$ cat src/rtl/uart_rx.sv
// uart_rx: asynchronous serial receiver, 16x oversampled, LSB first.
// Frame: start bit, NB_DATA data bits, NB_STOP stop bits. Each good byte
// is delivered on o_rx_data with a one-cycle o_rx_done strobe.
// Optional feature macro: UART_RX_PARITY_EN adds an even-parity bit after
// the data bits and an o_parity_error strobe.
module uart_rx #(
    parameter int NB_DATA         = 8,
    parameter int NB_STOP         = 1,
    parameter int BAUD_RATE       = 9600,
    parameter int SYS_CLOCK       = 100000000,
    parameter int TICK_RATE       = SYS_CLOCK / (BAUD_RATE * 16),
    parameter int NB_TICK_COUNTER = $clog2(TICK_RATE),
    parameter int NB_DATA_COUNTER = $clog2(NB_DATA)
) (
    input  logic               i_clock,
    input  logic               i_reset,
    input  logic               i_rx_data,
    output logic [NB_DATA-1:0] o_rx_data,
    output logic               o_rx_done,
    output logic               o_frame_error,
`ifdef UART_RX_PARITY_EN
    output logic               o_parity_error,
`endif
    output logic               o_busy
);

    // Counter widths never collapse to zero; n_cnt also indexes stop bits.
    localparam int TW  = (NB_TICK_COUNTER > 0) ? NB_TICK_COUNTER : 1;
    localparam int SW  = (NB_STOP > 1) ? $clog2(NB_STOP) : 1;
    localparam int DW  = (NB_DATA_COUNTER > 0) ? NB_DATA_COUNTER : 1;
    localparam int NW  = (DW > SW) ? DW : SW;

    localparam logic [TW-1:0] TICK_LAST = TW'(TICK_RATE - 1);
    localparam logic [NW-1:0] DATA_LAST = NW'(NB_DATA - 1);
    localparam logic [NW-1:0] STOP_LAST = NW'(NB_STOP - 1);

`ifdef UART_RX_PARITY_EN
    typedef enum logic [2:0] {IDLE, START, DATA, PARITY, STOP, BREAK} state_t;
`else
    typedef enum logic [2:0] {IDLE, START, DATA, STOP, BREAK} state_t;
`endif

    logic               rx_meta;
    logic               rx_s;
    logic [TW-1:0]      tick_cnt;
    logic               tick;
    state_t             state, state_n;
    logic [3:0]         s_cnt, s_cnt_n;
    logic [NW-1:0]      n_cnt, n_cnt_n;
    logic [NB_DATA-1:0] shreg, shreg_n;
    logic               frame_ok;
    logic               done_n;
    logic               ferr_n;
`ifdef UART_RX_PARITY_EN
    logic               par_bit, par_bit_n;
    logic               perr_n;

    // Even parity: data bits plus parity bit must XOR to zero.
    assign frame_ok = ~(^shreg ^ par_bit);
`else
    assign frame_ok = 1'b1;
`endif

    // Two-flop synchronizer, reset to the idle-high line level.
    always_ff @(posedge i_clock) begin
        if (i_reset) begin
            rx_meta <= 1'b1;
            rx_s    <= 1'b1;
        end else begin
            rx_meta <= i_rx_data;
            rx_s    <= rx_meta;
        end
    end

    // Free-running divider producing one tick per oversample period.
    always_ff @(posedge i_clock) begin
        if (i_reset || tick) begin
            tick_cnt <= '0;
        end else begin
            tick_cnt <= tick_cnt + 1'b1;
        end
    end

    assign tick   = (tick_cnt == TICK_LAST);
    assign o_busy = (state != IDLE);

    // FSM state and per-frame datapath registers.
    always_ff @(posedge i_clock) begin
        if (i_reset) begin
            state <= IDLE;
            s_cnt <= '0;
            n_cnt <= '0;
            shreg <= '0;
`ifdef UART_RX_PARITY_EN
            par_bit <= 1'b0;
`endif
        end else begin
            state <= state_n;
            s_cnt <= s_cnt_n;
            n_cnt <= n_cnt_n;
            shreg <= shreg_n;
`ifdef UART_RX_PARITY_EN
            par_bit <= par_bit_n;
`endif
        end
    end

    // Next-state logic: samples are taken on ticks at mid-bit positions.
    always_comb begin
        state_n = state;
        s_cnt_n = s_cnt;
        n_cnt_n = n_cnt;
        shreg_n = shreg;
        done_n  = 1'b0;
        ferr_n  = 1'b0;
`ifdef UART_RX_PARITY_EN
        par_bit_n = par_bit;
        perr_n    = 1'b0;
`endif
        case (state)
            IDLE: begin
                if (!rx_s) begin
                    s_cnt_n = '0;
                    state_n = START;
                end
            end
            START: begin
                if (tick) begin
                    if (s_cnt == 4'd7) begin
                        if (!rx_s) begin
                            s_cnt_n = '0;
                            n_cnt_n = '0;
                            state_n = DATA;
                        end else begin
                            state_n = IDLE;
                        end
                    end else begin
                        s_cnt_n = s_cnt + 4'd1;
                    end
                end
            end
            DATA: begin
                if (tick) begin
                    if (s_cnt == 4'd15) begin
                        shreg_n = {rx_s, shreg[NB_DATA-1:1]};
                        s_cnt_n = '0;
                        if (n_cnt == DATA_LAST) begin
                            n_cnt_n = '0;
`ifdef UART_RX_PARITY_EN
                            state_n = PARITY;
`else
                            state_n = STOP;
`endif
                        end else begin
                            n_cnt_n = n_cnt + 1'b1;
                        end
                    end else begin
                        s_cnt_n = s_cnt + 4'd1;
                    end
                end
            end
`ifdef UART_RX_PARITY_EN
            PARITY: begin
                if (tick) begin
                    if (s_cnt == 4'd15) begin
                        par_bit_n = rx_s;
                        s_cnt_n   = '0;
                        state_n   = STOP;
                    end else begin
                        s_cnt_n = s_cnt + 4'd1;
                    end
                end
            end
`endif
            STOP: begin
                if (tick) begin
                    if (s_cnt == 4'd15) begin
                        s_cnt_n = '0;
                        if (n_cnt == STOP_LAST) begin
                            n_cnt_n = '0;
                            if (rx_s) begin
                                state_n = IDLE;
`ifdef UART_RX_PARITY_EN
                                perr_n  = ~frame_ok;
`endif
                                done_n  = frame_ok;
                            end else begin
                                ferr_n  = 1'b1;
                                state_n = BREAK;
                            end
                        end else begin
                            n_cnt_n = n_cnt + 1'b1;
                        end
                    end else begin
                        s_cnt_n = s_cnt + 4'd1;
                    end
                end
            end
            BREAK: begin
                if (rx_s) begin
                    state_n = IDLE;
                end
            end
            default: begin
                state_n = IDLE;
            end
        endcase
    end

    // Registered outputs: byte held between good frames, strobes one cycle.
    always_ff @(posedge i_clock) begin
        if (i_reset) begin
            o_rx_data     <= '0;
            o_rx_done     <= 1'b0;
            o_frame_error <= 1'b0;
`ifdef UART_RX_PARITY_EN
            o_parity_error <= 1'b0;
`endif
        end else begin
            if (done_n) begin
                o_rx_data <= shreg;
            end
            o_rx_done     <= done_n;
            o_frame_error <= ferr_n;
`ifdef UART_RX_PARITY_EN
            o_parity_error <= perr_n;
`endif
        end
    end

endmodule

$ cat config.mk
export PLATFORM = ihp-sg13g2
export DESIGN_NAME = uart_rx
export DESIGN_NICKNAME = d
export VERILOG_FILES = /design/src/rtl/uart_rx.sv
export SDC_FILE = /design/constraint.sdc
export NUM_CORES = 1
export LEC_CHECK = 0
export ABC_AREA = 0
export BUFFER_PORTS_ARGS = -buffer_cell sg13g2_buf_4
export CAP_MARGIN = 5
export CORE_ASPECT_RATIO = 1.1
export CORE_MARGIN = 20
export CORE_UTILIZATION = 59
export CTS_BUF_LIST = sg13g2_buf_4 sg13g2_buf_8 sg13g2_buf_16
export DETAILED_ROUTE_END_ITERATION = 7
export PLACE_DENSITY = 0.81
export SYNTH_ARGS = -nofsm -noshare
export SYNTH_HDL_FRONTEND = slang
export SYNTH_SLANG_ARGS = --single-unit
$ cat constraint.sdc
create_clock -name i_clock -period 1.35 [get_ports i_clock]
set_input_delay 0.3375 -clock i_clock [delete_from_list [all_inputs] [get_ports i_clock]]
set_output_delay 0.3375 -clock i_clock [all_outputs]
set_load 0.02 [all_outputs]
After elaboration in Yosys (flattened, before gate mapping):

Index checks and enable logic that the tools add are counted.

* register bits: 40
* bits in latches: 0
* RAM bits: 0
* memory bits (read-only): 0
* output and inout port bits: 11
* logic and storage cells: 84
* memories: 0

* add/sub/neg operators: 3
* $mul: 0
* divide/modulo/power cells: 0
* $lt $le $gt $ge: 0
* equality and inequality tests: 20
* shift operators: 0
* mux-type cells: 35
* bitwise logic cells: 4
* reduce and logical (&&, ||, !) cells: 12

Operators with widths (count)
* two-way mux 3 bit: 20
* != test 2 bit (second input constant): 11
* two-way mux 4 bit: 5
* case mux 3 bit (5 select lines): 1
* case mux 4 bit (3 select lines): 1
* adder 10 x 1 -> 10 bit (second input constant): 1
* equality test 10 bit (second input constant): 1
* AND reduction 10 bit: 1
* case mux 3 bit (3 select lines): 1
* nonzero test 3 bit: 3
* AND reduction 8 bit: 1
* equality test 3 x 2 -> 1 bit (second input constant): 2
* equality test 3 bit (second input constant): 2
* zero test 3 bit: 2
* two-way mux 1 bit: 6
* AND reduction 3 bit: 2
* OR reduction 5 bit: 1
* adder 4 x 1 -> 4 bit (second input constant): 1
* equality test 4 x 3 -> 1 bit (second input constant): 1
* equality test 4 bit (second input constant): 1
* NOT 1 bit: 4
* adder 3 x 1 -> 3 bit (second input constant): 1
* equality test 3 x 1 -> 1 bit (second input constant): 1
* two-way mux 2 bit: 1
* other kinds (3): 3

Longest topological paths before layout:

Gate-level depths: netlist of run 1.

* word-level depth: 5
* mapped depth: 7

Worst setup path before layout of run 1:

No wires, ideal clock.

* kind: flip-flop to flip-flop
* start: register s_cnt[2]
* end: register o_rx_data[0]
* arrival time: 1.047 ns
* data required time: 1.226 ns
* setup slack: 0.178 ns
* stages on the path, launching flop included: 8
* path through: dfrbpq_1 and4_1 buf_8 and4_1 nand4_1 buf_4 mux2_1 nor2b_1

* cells in the longest elaborated chain, start to end: 4

Ends and longest elaborated chain
* start: declaration: RTL line 48 `logic [3:0] s_cnt, s_cnt_n;`
* start signal: assignment: RTL line 99 `s_cnt <= s_cnt_n;`
* equality test 4 bit: RTL line 177 `if (s_cnt == 4'd15) begin`
* two-way mux 1 bit: RTL line 177
* two-way mux 1 bit: RTL line 176 `if (tick) begin`
* two-way mux 1 bit: RTL line 120 `case (state)`
* end signal: assignment: RTL line 221 `o_rx_data <= shreg;`
* end: declaration: RTL line 18 `output logic [NB_DATA-1:0] o_rx_data,`

No other way between the ends.
A chain may end at the register's enable or synchronous reset.

Worst setup path after layout of run 1:

* start: register n_cnt[0]
* end: register o_rx_data[0]

* cells in the longest elaborated chain, start to end: 5

Ends and longest elaborated chain
* start: declaration: RTL line 49 `logic [NW-1:0] n_cnt, n_cnt_n;`
* start signal: assignment: RTL line 100 `n_cnt <= n_cnt_n;`
* zero test 3 bit: RTL line 179 `if (n_cnt == STOP_LAST) begin`
* two-way mux 1 bit: RTL line 179
* two-way mux 1 bit: RTL line 177
* two-way mux 1 bit: RTL line 176
* two-way mux 1 bit: RTL line 120

No other way between the ends.

==> flow_summary_export.csv, run 1 <==
group,metric,value,unit
run_status,status,"complete, no violations",
final_layout,synthToLayoutAreaGrowth,16.62,%
clock_network,cts_hold_buf,0,
global_route,grt_util_all_layers,5.710,%
final_layout,seqCellArea,1960,µm²
timing,period_needed,1.250,ns
placed_design,dp_hpwl,4153,µm
drt,drtIter0Drc,79,
global_route,grt_pass1_vias,1625,
power,p_per_area,519.6,nW/µm²
placed_design,io_buffers,13,
die,die_y,124.0,µm
final_layout,fillers,300,
synthesis,ys.flop_type,"dfrbpq_1",
drt,metal2_length,2983,µm
die,die_w,116.4,µm
worst_setup_path,cp_max_fo,8,
worst_setup_path,crit_type,"flop to flop",
die,dieArea,14440,µm²
worst_setup_path,end_kind,"flop",
drt,avgRoutedWirePerCell,19.70,µm
timing,finClkSkew,0.01294,ns
synthesis,synth_commonest_cells,"40 x dfrbpq_1, 23 x nor2_1, 18 x mux2_1, 18 x nor2b_1, 11 x nand3_1",
timing,relSlewSlack,89.76,%
final_layout,fin_nets,286,
min_path,hold_class,"flop to flop",
run,max_cap_violations,0,
timing,drv_fanout,0,
synthesis,ys_top_cells_by_area,"dfrbpq_1 52%, mux2_1 8.6%, nor2_1 4.4%",
clock_network,cts_buffers,9,
final_layout,fin_util,73.39,%
timing,grt_setup_unrepaired,"false",
worst_setup_path,cp.arrival,1.34,ns
worst_setup_path,ff2ff_path_depth,6,
timing,drv_slew,0,
synthesis,seq_area_frac_synth,51.72,%
timing,hold_viol,0,
timing,finalCritPeriodShare,92.58,%
die,rows,21,
drt,route.vias.total,1559,
drt,viasPerCell,5.548,
drt,wl,5537,µm
drt,postRouteAntennaNets,0,
final_layout,drive_gt1_share,10.68,%
synthesis,syn_area,3788,µm²
drt,first_pass_iters,4,
synthesis,syn_inst,211,
final_layout,multi_input_area,1653,µm²
die,core-area,6020,µm²
global_route,antenna_found_initial,0,
timing,worstMarginPinSlew,0.2568,ns
worst_setup_path,worstSetupStartpointType,"flop",
drt,wl_metal3,2326,µm
power,power,2.295,mW
synthesis,yosysTopAreaCell,"dfrbpq_1",
clock_network,cts_root_buf,"buf_4",
drt,drcViolationCount,0,
worst_setup_path,crit_required,1.44,ns
drt,wl_metal4,209,µm
timing,clock.fmax,800.1,MHz
placed_design,gp_congestion,0.4895,
global_route,grt_pass1_wl,9208,µm
final_layout,num_antenna_cells,0,
synthesis,ys_types,31,
synthesis,synth_top_area_share,51.72,%
clock_network,htreeDepth,3,
power,p_leak,114.8,nW
die,taps,0,
timing,tns,0,ns
die,ioPinCount,14,
clock_network,path_clk_slew,0.04,ns
timing,setup_violations,0,
global_route,grt_max_degree,9,
synthesis,ys_ff_latch,40,
synthesis,yosysMostFrequentCell,"dfrbpq_1",
clock_network,cts_tree,"done",
synthesis,yosys_warnings,1,
min_path,hold_depth,1,
global_route,grt_overflow,0,
power,ir_drop,4.187,mV
synthesis,avgSynthCellArea,17.95,µm²
clock_network,cts_sinks,40,
clock_network,clock_path_buffers,2,
die,initial_core_util,62.93,%
clock_network,clk_latency,0.23,ns
metal layers:
metal	part of all wire [%]	global-route usage, %	vias up
Metal5	0.34	0	-
Metal4	3.8	0	2
Metal3	42	8.829	39
Metal2	54	14.75	659
Metal1	-	-	859
path summary, 6_finish.rpt:
path            start            to  slack (ns)
max          n_cnt[0]  o_rx_data[0]        0.10
min           rx_meta          rx_s        0.29
max reg2reg  n_cnt[0]  o_rx_data[0]        0.10
min reg2reg   rx_meta          rx_s        0.29
report_power, final:
part / switching, mW / internal, mW
clock network: 0.254 / 0.244
logic: 0.0958 / 0.0682
registers: 0.0141 / 1.62
total: 0.363 / 1.93
worst max-delay path, cell delays in order (launching register included):
cell and delay (ns):
dfrbpq_1 0.23, nor2_1 0.16, and4_1 0.19, nand4_1 0.11, buf_2 0.17, mux2_1 0.16
nor2b_1 0.11
registers in the layout, indices dropped and copies added (netlist names):
name	cells
state	3
o_frame_error	1
o_rx_data	8
rx_meta	1
shreg	8
o_rx_done	1
n_cnt	3
tick_cnt	10
rx_s	1
s_cnt	4
placed cells by master, fill, tap and decap left out, types with 2 or more instances in the layout:
cell	count
a21oi_1	7
a221oi_1	3
and2_1	4
and4_1	2
buf_1	16
buf_2	4
buf_4	22
dfrbpq_1	40
inv_1	8
mux2_1	18
nand2_1	7
nand2b_1	8
nand3_1	11
nand3b_1	3
nand4_1	2
nor2_1	23
nor2b_1	17
nor3_1	9
nor4_1	3
nor4_2	2
o21ai_1	7
or2_1	4
or3_1	3
or4_1	5
tiehi	40
xnor2_1	5
xor2_1	4
layout make-up:
class / count / share of cell area [%]
multi-input cells: 151 / 37.41
repair buffers: 33 / 7.721
flip-flops and latches: 40 / 44.35
inverters: 8 / 0.9856
clock buffers: 9 / 2.957
tie cells: 40 / 6.571
kinds of logic (layout without fill, tap and decap cells):
| group | Yosys count | in the layout | share of synthesized area (%) |
|---|---|---|---|
| xor+xnor | 9 | 9 | 3.448 |
| other cells | 1 | 40 | 0.1916 |
| buf+inv | 19 | 50 | 4.550 |
| flops | 40 | 40 | 51.72 |
| compound gates | 19 | 19 | 5.124 |
| simple gates | 105 | 105 | 26.34 |
| mux | 18 | 18 | 8.621 |
stage by stage:
step / instance area (µm²) / hold slack, ns / worst slack (ns) / cells
after CTS: 4375 / 0.2820 / 0.02029 / 276
after global placement: 4244 / 0.2706 / 0.05758 / 267
after floorplan: 4072 / 0.2665 / 0.1781 / 250
after global routing: 4418 / 0.2640 / 0.01190 / 281
after detailed placement: 4244 / 0.2746 / 0.01087 / 267
final: 4418 / 0.2899 / 0.1002 / 281
what timing repair did:
action                                  in CTS  in global routing
endpoints found under the setup margin       0                 15
setup buffers                                0                  5
resized for setup                            0                  1
(Power assumes the default switching activity.)
==> run 2, diff against run 1 <==
BUFFER_PORTS_ARGS = -buffer_cell sg13g2_buf_2   (was -buffer_cell sg13g2_buf_4)
CORE_UTILIZATION = 64   (was 59)
PLACE_DENSITY = 0.87   (was 0.81)
clock period = 1.6 ns   (was 1.35 ns; I/O delays follow)
==> run 2 against run 1 <==
Net effect: cell area decreased by 3.2%; core utilization rose by 4.2 points; clock skew decreased by 0.0073 ns; via count increased by 2.4%; routed wire length fell by 1.5%; clock power decreased by 16%; clock-buffer cell count did not move; critical path depth stayed put.
==> flow_summary_export.csv, run 2 (same netlist as run 1, synthesis figures left out) <==
group,metric,value,unit
timing,relSlewSlack,88.94,%
power,clkPwrFrac,21.6,%
final_layout,largest_reg_flops,10,
timing,layout_setup_ws,0.2269,ns
final_layout,synthToLayoutAreaGrowth,12.93,%
power,p_int,1.622,mW
timing,grt_setup_unrepaired,"false",
clock_network,clk_latency,0.23,ns
timing,hold_viol,0,
final_layout,drive_gt1_share,9.158,%
final_layout,instances_no_fill,273,
global_route,grt_overflow,0,
drt,wl_metal3,2219,µm
die,die_y,120.7,µm
run,max_cap_violations,0,
worst_setup_path,end_kind,"flop",
final_layout,multi_input_area,1649,µm²
timing,drv_slew,0,
timing,period_needed,1.373,ns
clock_network,cts_sinks,40,
placed_design,gp_congestion,0.4952,
clock_network,cts_setup_buffers,0,
timing,drv_fanout,0,
drt,viasPerCell,5.850,
placed_design,io_buffers,13,
power,p_leak,95.83,nW
worst_setup_path,r2r_slack,0.23,ns
clock_network,path_clk_slew,0.04,ns
global_route,grt_util_all_layers,6.280,%
min_path,hold_class,"flop to flop",
final_layout,num_antenna_cells,0,
worst_setup_path,cp_common_cell,"and4_1",
worst_setup_path,cp_slowest_cell,"and4_1",
die,core-area,5516,µm²
worst_setup_path,worstSetupStartpointType,"flop",
global_route,grt_max_degree,9,
die,dieArea,13680,µm²
timing,finClkSkew,0.005662,ns
final_layout,final_cell_mix,"40 x dfrbpq_1, 40 x tiehi, 23 x nor2_1",
die,rows,20,
drt,postRouteAntennaNets,0,
worst_setup_path,crit_path_start,"s_cnt[0]",
die,initial_core_util,68.68,%
worst_setup_path,crit_path_cell_trace,"and4_1 > and4_1 > nand4_1 > buf_1 > mux2_1 > nor2b_1",
final_layout,reg.largest.list,"tick_cnt: 10 flops, o_rx_data: 8 flops, shreg: 8 flops",
power,power.share.sequential,71.5,%
worst_setup_path,cp.arrival,1.48,ns
placed_design,dp_hpwl,4113,µm
timing,worstMarginPinSlew,0.2774,ns
timing,setup_violations,0,
drt,first_pass_iters,4,
final_layout,fin_nets,278,
die,ioPinCount,14,
power,p_comb_share,6.9,%
run_status,status,"complete, no violations",
clock_network,cts_hold_buf,0,
worst_setup_path,r2r-start,"s_cnt[0]",
drt,wl_metal4,355,µm
drt,avgRoutedWirePerCell,19.97,µm
clock_network,cts_root_buf,"buf_4",
worst_setup_path,crit_required,1.70,ns
timing,finalCritPeriodShare,85.82,%
min_path,worstHoldStart,"rx_meta",
clock_network,cts_buffers,9,
clock_network,htreeDepth,3,
drt,wl,5453,µm
die,taps,0,
drt,metal2_length,2877,µm
final_layout,largest-register,"tick_cnt",
worst_setup_path,path_delay_family,"simple AND/OR/NAND/NOR gates",
drt,route.vias.total,1597,
timing,clock.fmax,728.3,MHz
power,ir_drop,6.706,mV
global_route,grt_pass1_vias,1621,
clock_network,cts_resized,0,
worst_setup_path,crit_buf_inv,1,
timing,tns,0,ns
die,die_w,113.4,µm
worst_setup_path,crit_type,"flop to flop",
power,switching_power,305.7,µW
clock_network,cts_tree,"done",
placed_design,place_inst,264,
placed_design,pre_cts_slack,0.2391,ns
power,p_per_area,450.7,nW/µm²
worst_setup_path,slowest_delay,0.24,ns
clock_network,clock_path_buffers,2,
worst_setup_path,cp_max_fo,8,
final_layout,fillers,245,
global_route,antenna_found_initial,0,
power,sw_frac_of_total,15.85,%
drt,drtIter0Drc,126,
final_layout,seqCellArea,1960,µm²
drt,drcViolationCount,0,
global_route,grt_pass1_wl,9266,µm
run 2: cell count changes in the layout (fill, tap and decap cells not counted), sizes merged:
cell | previous run | this run
buf | 42 | 34
run 2: worst reg2reg max path: stages (launching register included):
cell and delay [ns]:
dfrbpq_1 0.23, and4_1 0.24, and4_1 0.18, nand4_1 0.13, buf_1 0.21, mux2_1 0.17
nor2b_1 0.08
run 2: layout make-up:
type,count,share of cell area [%]
sequential,40,45.80
multi-input combinational,151,38.55
tie,40,6.785
timing repair buffer,25,4.792
clock buffer,9,3.053
inverter,8,1.018
run 2: layer usage:
layer / vias to the layer above / GRT usage, % / part of all wire [%]
Metal3: 68 / 9.015 / 41
Metal2: 681 / 17.17 / 53
Metal5: - / 0 / 0
Metal1: 848 / - / -
Metal4: 0 / 0 / 6.5
run 2: worst paths after layout:
kind	end	cells past startpoint
worst max-delay path	o_rx_data[3]	6
worst min-delay path	rx_s	1
worst max register to register	o_rx_data[3]	6
worst min register to register	rx_s	1
run 2: through the flow:
step                hold WS (ns)  power [mW]  utilization (%)  area, µm²
finish                    0.2822       1.928            77.57       4278
global route              0.2989       2.005            77.57       4278
CTS                       0.2842       1.938            77.57       4278
detailed placement        0.2689       1.521            75.20       4148
global placement          0.2700       1.519            75.20       4148
floorplan                 0.2665       1.504                -       4072
run 2: power groups by stage:
| stage | clock (mW) | combinational [mW] | sequential (mW) |
|---|---|---|---|
| after floorplan | 0 | 0.113 | 1.39 |
| after global placement | 0 | 0.126 | 1.39 |
| after detailed placement | 0 | 0.127 | 1.39 |
| after CTS | 0.430 | 0.131 | 1.38 |
| after global routing | 0.481 | 0.147 | 1.38 |
| final | 0.417 | 0.133 | 1.38 |
